**src/rtl/uart_pkg.sv**
```systemverilog
// uart_pkg: shared types and sizing helpers for the UART transmit arbiter
package uart_pkg;
    localparam int UART_DATA_W = 8;
    typedef enum logic [1:0] {IDLE, SEND, GAP} arb_state_t;
    function automatic int clog2_min1(input int n);
        return (n < 2) ? 1 : $clog2(n);
    endfunction
endpackage

```
**src/rtl/rr_arbiter.sv**
```systemverilog
// rr_arbiter: combinational round-robin pick starting at i_ptr, optionally restricted to one index
module rr_arbiter
    import uart_pkg::*;
#(
    parameter int N_REQ = 4,
    localparam int IDX_W = clog2_min1(N_REQ)
) (
    input  logic [N_REQ-1:0] i_req,
    input  logic             i_mask_en,
    input  logic [IDX_W-1:0] i_mask_idx,
    input  logic [IDX_W-1:0] i_ptr,
    output logic [N_REQ-1:0] o_grant_onehot,
    output logic [IDX_W-1:0] o_grant_idx,
    output logic             o_any
);
    logic [N_REQ-1:0] cand;
    logic [IDX_W-1:0] k;
    always_comb begin
        cand = i_mask_en ? (i_req & (N_REQ'(1) << i_mask_idx)) : i_req;
        o_grant_onehot = '0;
        o_grant_idx = '0;
        o_any = 1'b0;
        k = '0;
        for (int i = 0; i < N_REQ; i++) begin
            k = IDX_W'((int'(i_ptr) + i) % N_REQ);
            if (!o_any && cand[k]) begin
                o_any = 1'b1;
                o_grant_idx = k;
                o_grant_onehot[k] = 1'b1;
            end
        end
    end
endmodule

```
**src/rtl/uart_tx_arbiter.sv**
```systemverilog
// uart_tx_arbiter: shares one UART_TX between N_REQ byte requesters with round-robin,
// packet lock, inter-frame gap and a send watchdog
module uart_tx_arbiter
    import uart_pkg::*;
#(
    parameter int N_REQ       = 4,
    parameter int GAP_CYC     = 1,
    parameter int TIMEOUT_CYC = 20000,
    localparam int IDX_W = clog2_min1(N_REQ)
) (
    input  logic                         i_clk,
    input  logic                         i_aresetn,
    input  logic [N_REQ-1:0]             i_req_valid,
    input  logic [UART_DATA_W*N_REQ-1:0] i_req_data,
    input  logic [N_REQ-1:0]             i_req_last,
    output logic [N_REQ-1:0]             o_req_ready,
    output logic                         o_tx_start,
    output logic [UART_DATA_W-1:0]       o_tx_data,
    input  logic                         i_tx_done,
    output logic                         o_busy,
    output logic [IDX_W-1:0]             o_grant_id,
    output logic                         o_timeout
);
    localparam int WD_W  = clog2_min1(TIMEOUT_CYC);
    localparam int GAP_W = clog2_min1(GAP_CYC + 1);

    arb_state_t       state;
    logic             lock;
    logic [IDX_W-1:0] ptr;
    logic [IDX_W-1:0] win_idx;
    logic [N_REQ-1:0] win_onehot;
    logic             win_any;
    logic [WD_W-1:0]  wdog;
    logic [GAP_W-1:0] gap_cnt;

    rr_arbiter #(.N_REQ(N_REQ)) u_rr (
        .i_req          (i_req_valid),
        .i_mask_en      (lock),
        .i_mask_idx     (o_grant_id),
        .i_ptr          (ptr),
        .o_grant_onehot (win_onehot),
        .o_grant_idx    (win_idx),
        .o_any          (win_any)
    );

    // ready is gated by reset too, so it reads 0 while the reset net is low
    assign o_req_ready = (state == IDLE && i_aresetn) ? win_onehot : '0;
    assign o_busy      = state != IDLE || lock;

    always_ff @(posedge i_clk or negedge i_aresetn) begin
        if (!i_aresetn) begin
            state      <= IDLE;
            lock       <= 1'b0;
            ptr        <= '0;
            wdog       <= '0;
            gap_cnt    <= '0;
            o_tx_start <= 1'b0;
            o_tx_data  <= '0;
            o_grant_id <= '0;
            o_timeout  <= 1'b0;
        end else begin
            o_timeout <= 1'b0;
            case (state)
                IDLE: if (win_any) begin
                    o_tx_data  <= i_req_data[UART_DATA_W*win_idx +: UART_DATA_W];
                    o_grant_id <= win_idx;
                    ptr        <= (win_idx == IDX_W'(N_REQ - 1)) ? '0 : win_idx + 1'b1;
                    lock       <= ~i_req_last[win_idx];
                    o_tx_start <= 1'b1;
                    wdog       <= '0;
                    state      <= SEND;
                end
                SEND: if (i_tx_done) begin
                    o_tx_start <= 1'b0;
                    gap_cnt    <= '0;
                    state      <= GAP;
                end else if (wdog == WD_W'(TIMEOUT_CYC - 1)) begin
                    o_tx_start <= 1'b0;
                    o_timeout  <= 1'b1;
                    lock       <= 1'b0;
                    gap_cnt    <= '0;
                    state      <= GAP;
                end else begin
                    wdog <= wdog + 1'b1;
                end
                GAP: if (gap_cnt == GAP_W'(GAP_CYC - 1)) state <= IDLE;
                     else gap_cnt <= gap_cnt + 1'b1;
                default: state <= IDLE;
            endcase
        end
    end
endmodule

```
**config.mk**
```make
export PLATFORM = ihp-sg13g2
export DESIGN_NAME = uart_tx_arbiter
export DESIGN_NICKNAME = d
export VERILOG_FILES = /design/src/rtl/uart_pkg.sv /design/src/rtl/rr_arbiter.sv /design/src/rtl/uart_tx_arbiter.sv
export SDC_FILE = /design/constraint.sdc
export NUM_CORES = 1
export LEC_CHECK = 0
export ABC_AREA = 0
export BUFFER_PORTS_ARGS = -buffer_cell sg13g2_buf_4
export CORE_AREA = 18 18 99 102
export CTS_BUF_LIST = sg13g2_buf_16
export DETAILED_ROUTE_END_ITERATION = 8
export DIE_AREA = 0 0 117 120
export PLACE_DENSITY = 0.82
export SYNTH_ARGS = -nofsm -noshare
export SYNTH_HDL_FRONTEND = slang
export SYNTH_HIERARCHICAL = 1
export SYNTH_SLANG_ARGS = --single-unit
```
**constraint.sdc**
```tcl
create_clock -name i_clk -period 5.3 [get_ports i_clk]
set_input_delay 0.265 -clock i_clk [delete_from_list [all_inputs] [get_ports i_clk]]
set_output_delay 0.265 -clock i_clk [all_outputs]
set_load 0.01 [all_outputs]
```
==> results of run 1 <==
[where the power goes]
group / switching, mW / internal (mW) / total, mW
clock: 0.0828 / 0.246 / 0.329
combinational: 0.195 / 0.244 / 0.438
sequential: 0.0412 / 0.428 / 0.469
total: 0.319 / 0.918 / 1.24
[sequential cells by signal, indices dropped and copies added (netlist names)]
| signal | count |
|---|---|
| wdog | 15 |
| o_tx_data | 8 |
| o_grant_id | 2 |
| ptr | 2 |
| state | 2 |
| lock | 1 |
| o_timeout | 1 |
| o_tx_start | 1 |
[layout make-up]
class                   instances  area share
clock buffers                   9      0.0851
flip-flops and latches         32       0.327
repair buffers                 70       0.195
multi-input cells             155       0.383
inverters                       9      0.0102
[cell usage in the layout, fill, tap and decap left out, drive strengths merged]
master,instances
buf,79
dfrbpq,32
o21ai,18
nor2,17
nand2,15
and2,13
a21oi,13
nand3,10
mux2,10
inv,9
mux4,9
nor3,9
nand4,7
nand2b,6
xor2,6
nor2b,5
a21o,4
a221oi,4
nor4,3
a22oi,2
or2,2
or3,1
xnor2,1
[stage by stage]
step | area [um2] | hold WS (ps) | instances
floorplan | 3500 | 262 | 202
global placement | 4390 | 276 | 266
detailed placement | 4390 | 288 | 266
CTS | 4800 | 297 | 275
global route | 4800 | 309 | 275
finish | 4800 | 293 | 275
[kinds of logic (layout without fill, tap and decap cells)]
group           count (synthesis)  after routing  synth area share
simple gates                   88             88             0.229
compound gates                 41             41             0.118
flops                          32             32             0.448
mux                            19             19             0.150
buf+inv                        15             88            0.0275
xor+xnor                        7              7            0.0290
[layer usage]
metal / track usage / part of all wire
Metal3: 0.125 / 0.46
Metal2: 0.200 / 0.53
Metal4: 0 / 0.013
Metal5: 0 / 0
[tightest hold or removal path, stage by stage, from the launching register on]
cell	delay [ps]
dfrbpq_1	170
inv_1	30
a21oi_1	50
[final timing paths]
check / start / end / slack [ps] / depth (start not counted)
setup / recovery: ptr[1] / o_tx_data[3] / 3150 / 8
hold / removal: wdog[4] / wdog[4] / 290 / 2
setup reg to reg: ptr[1] / o_tx_data[3] / 3150 / 8
hold reg to reg: wdog[4] / wdog[4] / 290 / 2
max in group asynchronous: i_aresetn / o_tx_data[4] / 4240 / 4
min in group asynchronous: i_aresetn / wdog[1] / 310 / 1
==> impl_metrics.ini, run 1 <==
[sta]
period_needed_ps = 2150
period_share = 0.405
finalWorstSetupSlack_ps = 3150
clock.fmax_mhz = 466
relSlewSlack = 0.726
finClkSkew_ps = 2.64
final-hold-violation-count = 0
drv_fanout = 0
setup_viol = 0
report.final.slew_viol_count = 0
final.setup.tns_ps = 0
rsz0062_at_grt = no
worstMarginPinSlew_ps = 687

[critical_path]
cp_cell_sequence = buf_1, inv_1, nand3_1, o21ai_1, a221oi_1, buf_1, mux4_1, mux2_1
slowest_delay_ps = 580
crit_required_ps = 5340
path_buf_inv = 3
cp_top_family = compound AO/OA/AOI/OAI gates
cpMostUsedCell = buf_1
crit_path_end_kind = register
slowest_stage = a221oi_1
worstPathArrival_ps = 2180
crit_path_start_kind = register
crit_fanout = 7
setup.worst_path.class = register to register

[placement]
pre_cts_slack_ps = 3170
place_congestion = 0.577
io_buffer_count = 59
dpl.hpwl_mm = 5.99

[floorplanning]
die-area_um2 = 14000
row_count = 21
die_h_um = 120
tapCellCount = 0
start_util = 0.547
ios = 60
die_w_um = 117
coreArea_um2 = 6400

[logic_synthesis]
ys.flop_type = dfrbpq_1
ys_seq_area_frac = 0.448
synth_top_area_frac = 0.448
post_synth_num_cell_types = 29
syn_nets = 245
ys_ff_latch = 32
synth_area_leaders = dfrbpq_1 45%, mux4_1 9.8%, mux2_1 5.2%
yosysTopAreaCell = dfrbpq_1
ys_warn_count = 4
synth_common_cells = 32 x dfrbpq_1, 18 x o21ai_1, 16 x nor2_1
syn_area_per_cell_um2 = 17.3
yosysMostFrequentCell = dfrbpq_1
netlist_instances = 202
synth_area_um2 = 3500

[clock_network]
cts-resized-gates = 0
cts_tree = done
worstSkewPairLatency_ps = 160
clkTransAtPathRegs_ps = 20
cts_sinks = 32
hold_buffers = 0
postCtsSetupBuffers = 0
numCtsBuffers = 9
htreeDepth = 3
cts_max_path_buffers = 2
ctsRootBufferMaster = buf_16

[routing]
route.metal4.wl_um = 98
first_pass_iters = 4
metal2Wirelength_mm = 3.94
drtIter0Drc = 80
remaining_drc_errors = 0
drt-total-wl_mm = 7.44
wl_metal3_mm = 3.40
wire_per_inst_um = 27.1
dr_total_vias = 1747
postRouteAntennaNets = 0
routed_via_density = 6.35

[layout]
num-fill-cells = 262
utilization = 0.750
area_delta_synth_final_pct = 37.0
seqCellArea_um2 = 1570
drive_gt1_frac = 0.269
num-nets-final = 320
diodes = 0
multi_input_area_um2 = 1840

[global_routing]
gr-total-overflow = 0
grt_max_degree = 9
grt_pass1_wl_mm = 12.2
grt.total_usage = 0.0784
grt_pass1_vias = 1818
antenna_found_initial = 0

[min_path]
hold_path.class = register to register

[power_and_ir_drop]
power_mw = 1.24
power.density_nw_per_um2 = 258
irDropWorstVdd_uv = 2110
p_leak_nw = 147

[status]
outcome = finished clean

[job]
maxCapViolations = 0
Power figures use the tool's default switching activity.
==> inputs of run 2 (changes only) <==
--- a/config.mk
+++ b/config.mk
@@ -7,11 +7,11 @@
 export LEC_CHECK = 0
 export ABC_AREA = 0
 export BUFFER_PORTS_ARGS = -buffer_cell sg13g2_buf_4
-export CORE_AREA = 18 18 99 102
+export CORE_AREA = 18 18 105 108
 export CTS_BUF_LIST = sg13g2_buf_16
 export DETAILED_ROUTE_END_ITERATION = 8
-export DIE_AREA = 0 0 117 120
-export PLACE_DENSITY = 0.82
+export DIE_AREA = 0 0 123 126
+export PLACE_DENSITY = 0.75
 export SYNTH_ARGS = -nofsm -noshare
 export SYNTH_HDL_FRONTEND = slang
 export SYNTH_HIERARCHICAL = 1
==> constraint.sdc (replaced) <==
create_clock -name i_clk -period 1.8 [get_ports i_clk]
set_input_delay 0.09 -clock i_clk [delete_from_list [all_inputs] [get_ports i_clk]]
set_output_delay 0.09 -clock i_clk [all_outputs]
set_load 0.01 [all_outputs]
==> impl_metrics.ini, run 2 (synthesis gave the netlist of run 1 again) <==
[status]
outcome = finished clean

[sta]
final-hold-violation-count = 0
drv_fanout = 0
worstMarginPinSlew_ps = 343
period_needed_ps = 1610
report.final.slew_viol_count = 0
finClkSkew_ps = 4.80
final.setup.tns_ps = 0
whs_ps = 124
rsz0062_at_grt = no
relSlewSlack = 0.863
period_share = 0.896
clock.fmax_mhz = 620
finalWorstSetupSlack_ps = 187
setup_viol = 0

[critical_path]
worstPathArrival_ps = 1650
crit_path_end_kind = register
crit_fanout = 7
cp_cell_sequence = nand2b_1, a21o_1, o21ai_1, a221oi_1, buf_2, mux4_1, mux2_1
slowest_stage = a221oi_1
critPathLaunch = o_grant_id[0]
crit_path_start_kind = register
r2r_start = o_grant_id[0]
setup.worst_path.class = register to register
crit_required_ps = 1840
slowest_delay_ps = 330

[clock_network]
cts_tree = done
cts-resized-gates = 0
clkTransAtPathRegs_ps = 20
numCtsBuffers = 9
worstSkewPairLatency_ps = 160
cts_max_path_buffers = 2
ctsRootBufferMaster = buf_16
hold_buffers = 0
htreeDepth = 3
cts_sinks = 32

[layout]
final_cell_mix = 60 x buf_4, 32 x dfrbpq_1, 18 x o21ai_1
diodes = 0
seqCellArea_um2 = 1570
fin_cells = 284
final_common_cell = buf_4
largest_reg_flops = 15
largest_register = wdog
layout_top_registers = wdog (15), o_tx_data (8)
final_cell_area_um2 = 4890
drive_gt1_frac = 0.271
area_delta_synth_final_pct = 39.6
num-fill-cells = 353
num-nets-final = 329
multi_input_area_um2 = 1840

[floorplanning]
die_h_um = 126
ios = 60
tapCellCount = 0
row_count = 23
coreArea_um2 = 7510
die-area_um2 = 15500
die_w_um = 123
start_util = 0.466

[placement]
dpl.hpwl_mm = 6.02
dp_cells = 268
pre_cts_slack_ps = 135
place_congestion = 0.593
io_buffer_count = 59
dpl_cell_area_um2 = 4430

[power_and_ir_drop]
power.density_nw_per_um2 = 754
p_leak_nw = 209
irDropWorstVdd_uv = 5840

[global_routing]
grt_pass1_wl_mm = 12.0
grt_max_degree = 9
grt.total_usage = 0.0691
grt_pass1_vias = 1774
gr-total-overflow = 0
antenna_found_initial = 0

[routing]
postRouteAntennaNets = 0
drt-total-wl_mm = 7.51
wire_per_inst_um = 26.4
drtIter0Drc = 105
routed_via_density = 6.14
first_pass_iters = 4
dr_total_vias = 1745
remaining_drc_errors = 0

[job]
maxCapViolations = 0

[min_path]
hold_path.class = input pin to async pin
## run 2: changes by cell type in the layout (fill, tap and decap cells not counted), sizes merged
cell | previous run | this run
buf | 79 | 88
## run 2: worst max-delay path: cells and delay by family, from the launching register on
kind / cells / cell delay (ps)
AO/OA/AOI/OAI: 3 / 600
buffers and inverters: 1 / 210
flip-flops: 1 / 230
multiplexers: 2 / 350
AND/OR/NAND/NOR: 1 / 110
## run 2: stage by stage
step	utilization	power, mW
global placement	0.590	2.69
floorplan	-	2.25
CTS	0.644	3.69
global route	0.651	3.86
finish	0.651	3.69
detailed placement	0.590	2.70
## run 2: layout make-up
| type | count | area share |
|---|---|---|
| repair buffers | 79 | 0.210 |
| inverters | 9 | 0.0100 |
| clock buffers | 9 | 0.0835 |
| flip-flops and latches | 32 | 0.321 |
| multi-input cells | 155 | 0.376 |
## run 2: path summary, 6_finish.rpt
| check | to | slack, ps | depth (start not counted) |
|---|---|---|---|
| min | wdog[13] | 120 | 1 |
| max reg2reg | o_tx_data[2] | 190 | 7 |
| max | o_tx_data[2] | 190 | 7 |
| min in group i_clk | state[1] | 180 | 3 |
| min reg2reg | wdog[1] | 290 | 2 |
| max in group asynchronous | o_tx_data[2] | 1150 | 3 |
## run 2: what timing repair did
action                                  in CTS  in global routing
endpoints found under the setup margin       0                 16
setup buffers                                0                  7
endpoints found under the hold margin        0                  0
## run 2: report_power, final
group / internal (mW) / switching [mW] / total [mW]
Combinational: 0.760 / 0.584 / 1.34
Sequential: 1.26 / 0.113 / 1.37
Clock: 0.724 / 0.246 / 0.970
Total: 2.74 / 0.943 / 3.69
## run 2: routing by layer
| metal | wire, um | up-vias | global-route usage | share of wire |
|---|---|---|---|---|
| Metal1 | - | 932 | - | - |
| Metal5 | 23 | - | 0 | 0.0031 |
| Metal3 | 3450 | 31 | 0.110 | 0.46 |
| Metal4 | 113 | 2 | 0 | 0.015 |
| Metal2 | 3910 | 780 | 0.175 | 0.52 |
==> inputs of run 3 (changes only) <==
--- a/config.mk
+++ b/config.mk
@@ -11,6 +11,8 @@
 export CTS_BUF_LIST = sg13g2_buf_16
 export DETAILED_ROUTE_END_ITERATION = 8
 export DIE_AREA = 0 0 123 126
+export GPL_TIMING_DRIVEN = 0
+export MAX_ROUTING_LAYER = Metal4
 export PLACE_DENSITY = 0.75
 export SYNTH_ARGS = -nofsm -noshare
 export SYNTH_HDL_FRONTEND = slang
==> impl_metrics.ini, run 3 (synthesis gave the netlist of run 1 again) <==
[sta]
worstMarginPinSlew_ps = 344
whs_ps = 163
clock.fmax_mhz = 594
period_share = 0.936
setup_viol = 0
period_needed_ps = 1680
final-hold-violation-count = 0
drv_fanout = 0
report.final.slew_viol_count = 0
relSlewSlack = 0.863
finClkSkew_ps = 3.06

[clock_network]
htreeDepth = 3
numCtsBuffers = 9
ctsRootBufferMaster = buf_16
cts_sinks = 32
cts_max_path_buffers = 2
worstSkewPairLatency_ps = 160
cts_tree = done
clkTransAtPathRegs_ps = 20

[floorplanning]
die_h_um = 126
die-area_um2 = 15500
coreArea_um2 = 7510
die_w_um = 123
tapCellCount = 0
start_util = 0.466
row_count = 23
ios = 60

[min_path]
hold_path.class = input pin to register
worstHoldStart = i_tx_done

[power_and_ir_drop]
p_sw_frac = 0.262
power_mw = 3.74
p_clk_frac = 0.260
power.density_nw_per_um2 = 758
pwr-share-comb = 0.372
switching_power_mw = 0.980
p_leak_nw = 203
p_int_mw = 2.76
power_frac_seq = 0.367
irDropWorstVdd_uv = 4950

[critical_path]
crit_fanout = 8
worstPathArrival_ps = 1700
crit_path_start_kind = register
r2r_start = o_grant_id[0]
critPathLaunch = o_grant_id[0]
crit_path_end_kind = register
crit_required_ps = 1810
setup.worst_path.class = register to register

[routing]
dr_total_vias = 1799
drtIter0Drc = 64
postRouteAntennaNets = 0
drt-total-wl_mm = 7.73
wire_per_inst_um = 26.6
routed_via_density = 6.18
first_pass_iters = 4
remaining_drc_errors = 0

[status]
outcome = finished clean

[global_routing]
grt_pass1_wl_mm = 12.4
antenna_found_initial = 0
grt_pass1_vias = 1883
grt.total_usage = 0.101
grt_max_degree = 9
gr-total-overflow = 0

[placement]
dpl.hpwl_mm = 6.08
io_buffer_count = 59
dp_cells = 274
place_congestion = 0.727
dpl_cell_area_um2 = 4450

[layout]
layout_top_registers = wdog (15), o_tx_data (8)
num-nets-final = 336
final_common_cell = buf_4
area_delta_synth_final_pct = 41.0
fin_cells = 291
largest_register = wdog
largest_reg_flops = 15
num-fill-cells = 366
final_cell_area_um2 = 4940
drive_gt1_frac = 0.285
final_cell_mix = 60 x buf_4, 31 x dfrbpq_1, 20 x buf_1
diodes = 0

[job]
maxCapViolations = 0
## run 3: changes by cell type in the layout (fill, tap and decap cells not counted)
cell,previous run,this run
dfrbpq_1,32,31
dfrbpq_2,0,1
a21o_1,4,3
buf_1,17,20
a21o_2,0,1
buf_8,1,0
buf_2,1,6
## run 3: final cells by class
class	instances	area, um2	share of cell area
Timing Repair Buffer	81	1030	0.208
Clock buffer	9	408	0.0827
Sequential cell	32	1570	0.318
Inverter	9	49.0	0.00992
Buffer	5	41.7	0.00845
Multi-Input combinational cell	155	1840	0.373
## run 3: metal layers
layer   up-vias  routed length, um  track usage
Metal4        0                134            0
Metal2      813               4100        0.185
Metal5        -                  0            -
Metal1      950                  -            -
Metal3       36               3490        0.113
## run 3: power by group through the flow
stage | registers [mW] | logic (mW) | clock network, mW
2_1_floorplan | 1.37 | 0.878 | 0
3_3_place_gp | 1.37 | 1.29 | 0
3_5_place_dp | 1.38 | 1.34 | 0
4_1_cts | 1.37 | 1.37 | 0.981
5_1_grt | 1.40 | 1.51 | 1.01
6_report | 1.37 | 1.39 | 0.974
## run 3: path summary, 6_finish.rpt
path | end | slack, ps | depth (start not counted)
setup / recovery | wdog[3] | 120 | 9
max in group asynchronous | wdog[6] | 1030 | 4
min in group asynchronous | o_tx_data[5] | 290 | 2
hold reg to reg | wdog[1] | 290 | 2
hold / removal | state[1] | 160 | 3
setup reg to reg | wdog[3] | 120 | 9
## run 3: repair_timing
item                       CTS  global route
hold endpoints to repair     0             0
hold buffers                 0             0
gates resized for setup      3             4
setup endpoints to repair   17            15
pin swaps                    4             4
setup buffers                4             5
## run 3: worst max-delay path, cell delays in order, from the launching register on
cell and delay (ps):
dfrbpq_1 220, nor2b_1 110, o21ai_1 190, nand4_1 210, and2_1 120, buf_1 100
buf_2 160, buf_2 120, buf_1 150, nor3_1 160
## run 3: metrics by stage
stage / utilization / setup TNS [ps] / setup WS [ps]
CTS: 0.652 / 0 / 22.6
floorplan: - / 0 / 98.8
global route: 0.657 / -5.92 / -5.92
finish: 0.657 / 0 / 116
detailed placement: 0.593 / -2680 / -329
global placement: 0.580 / -589 / -101
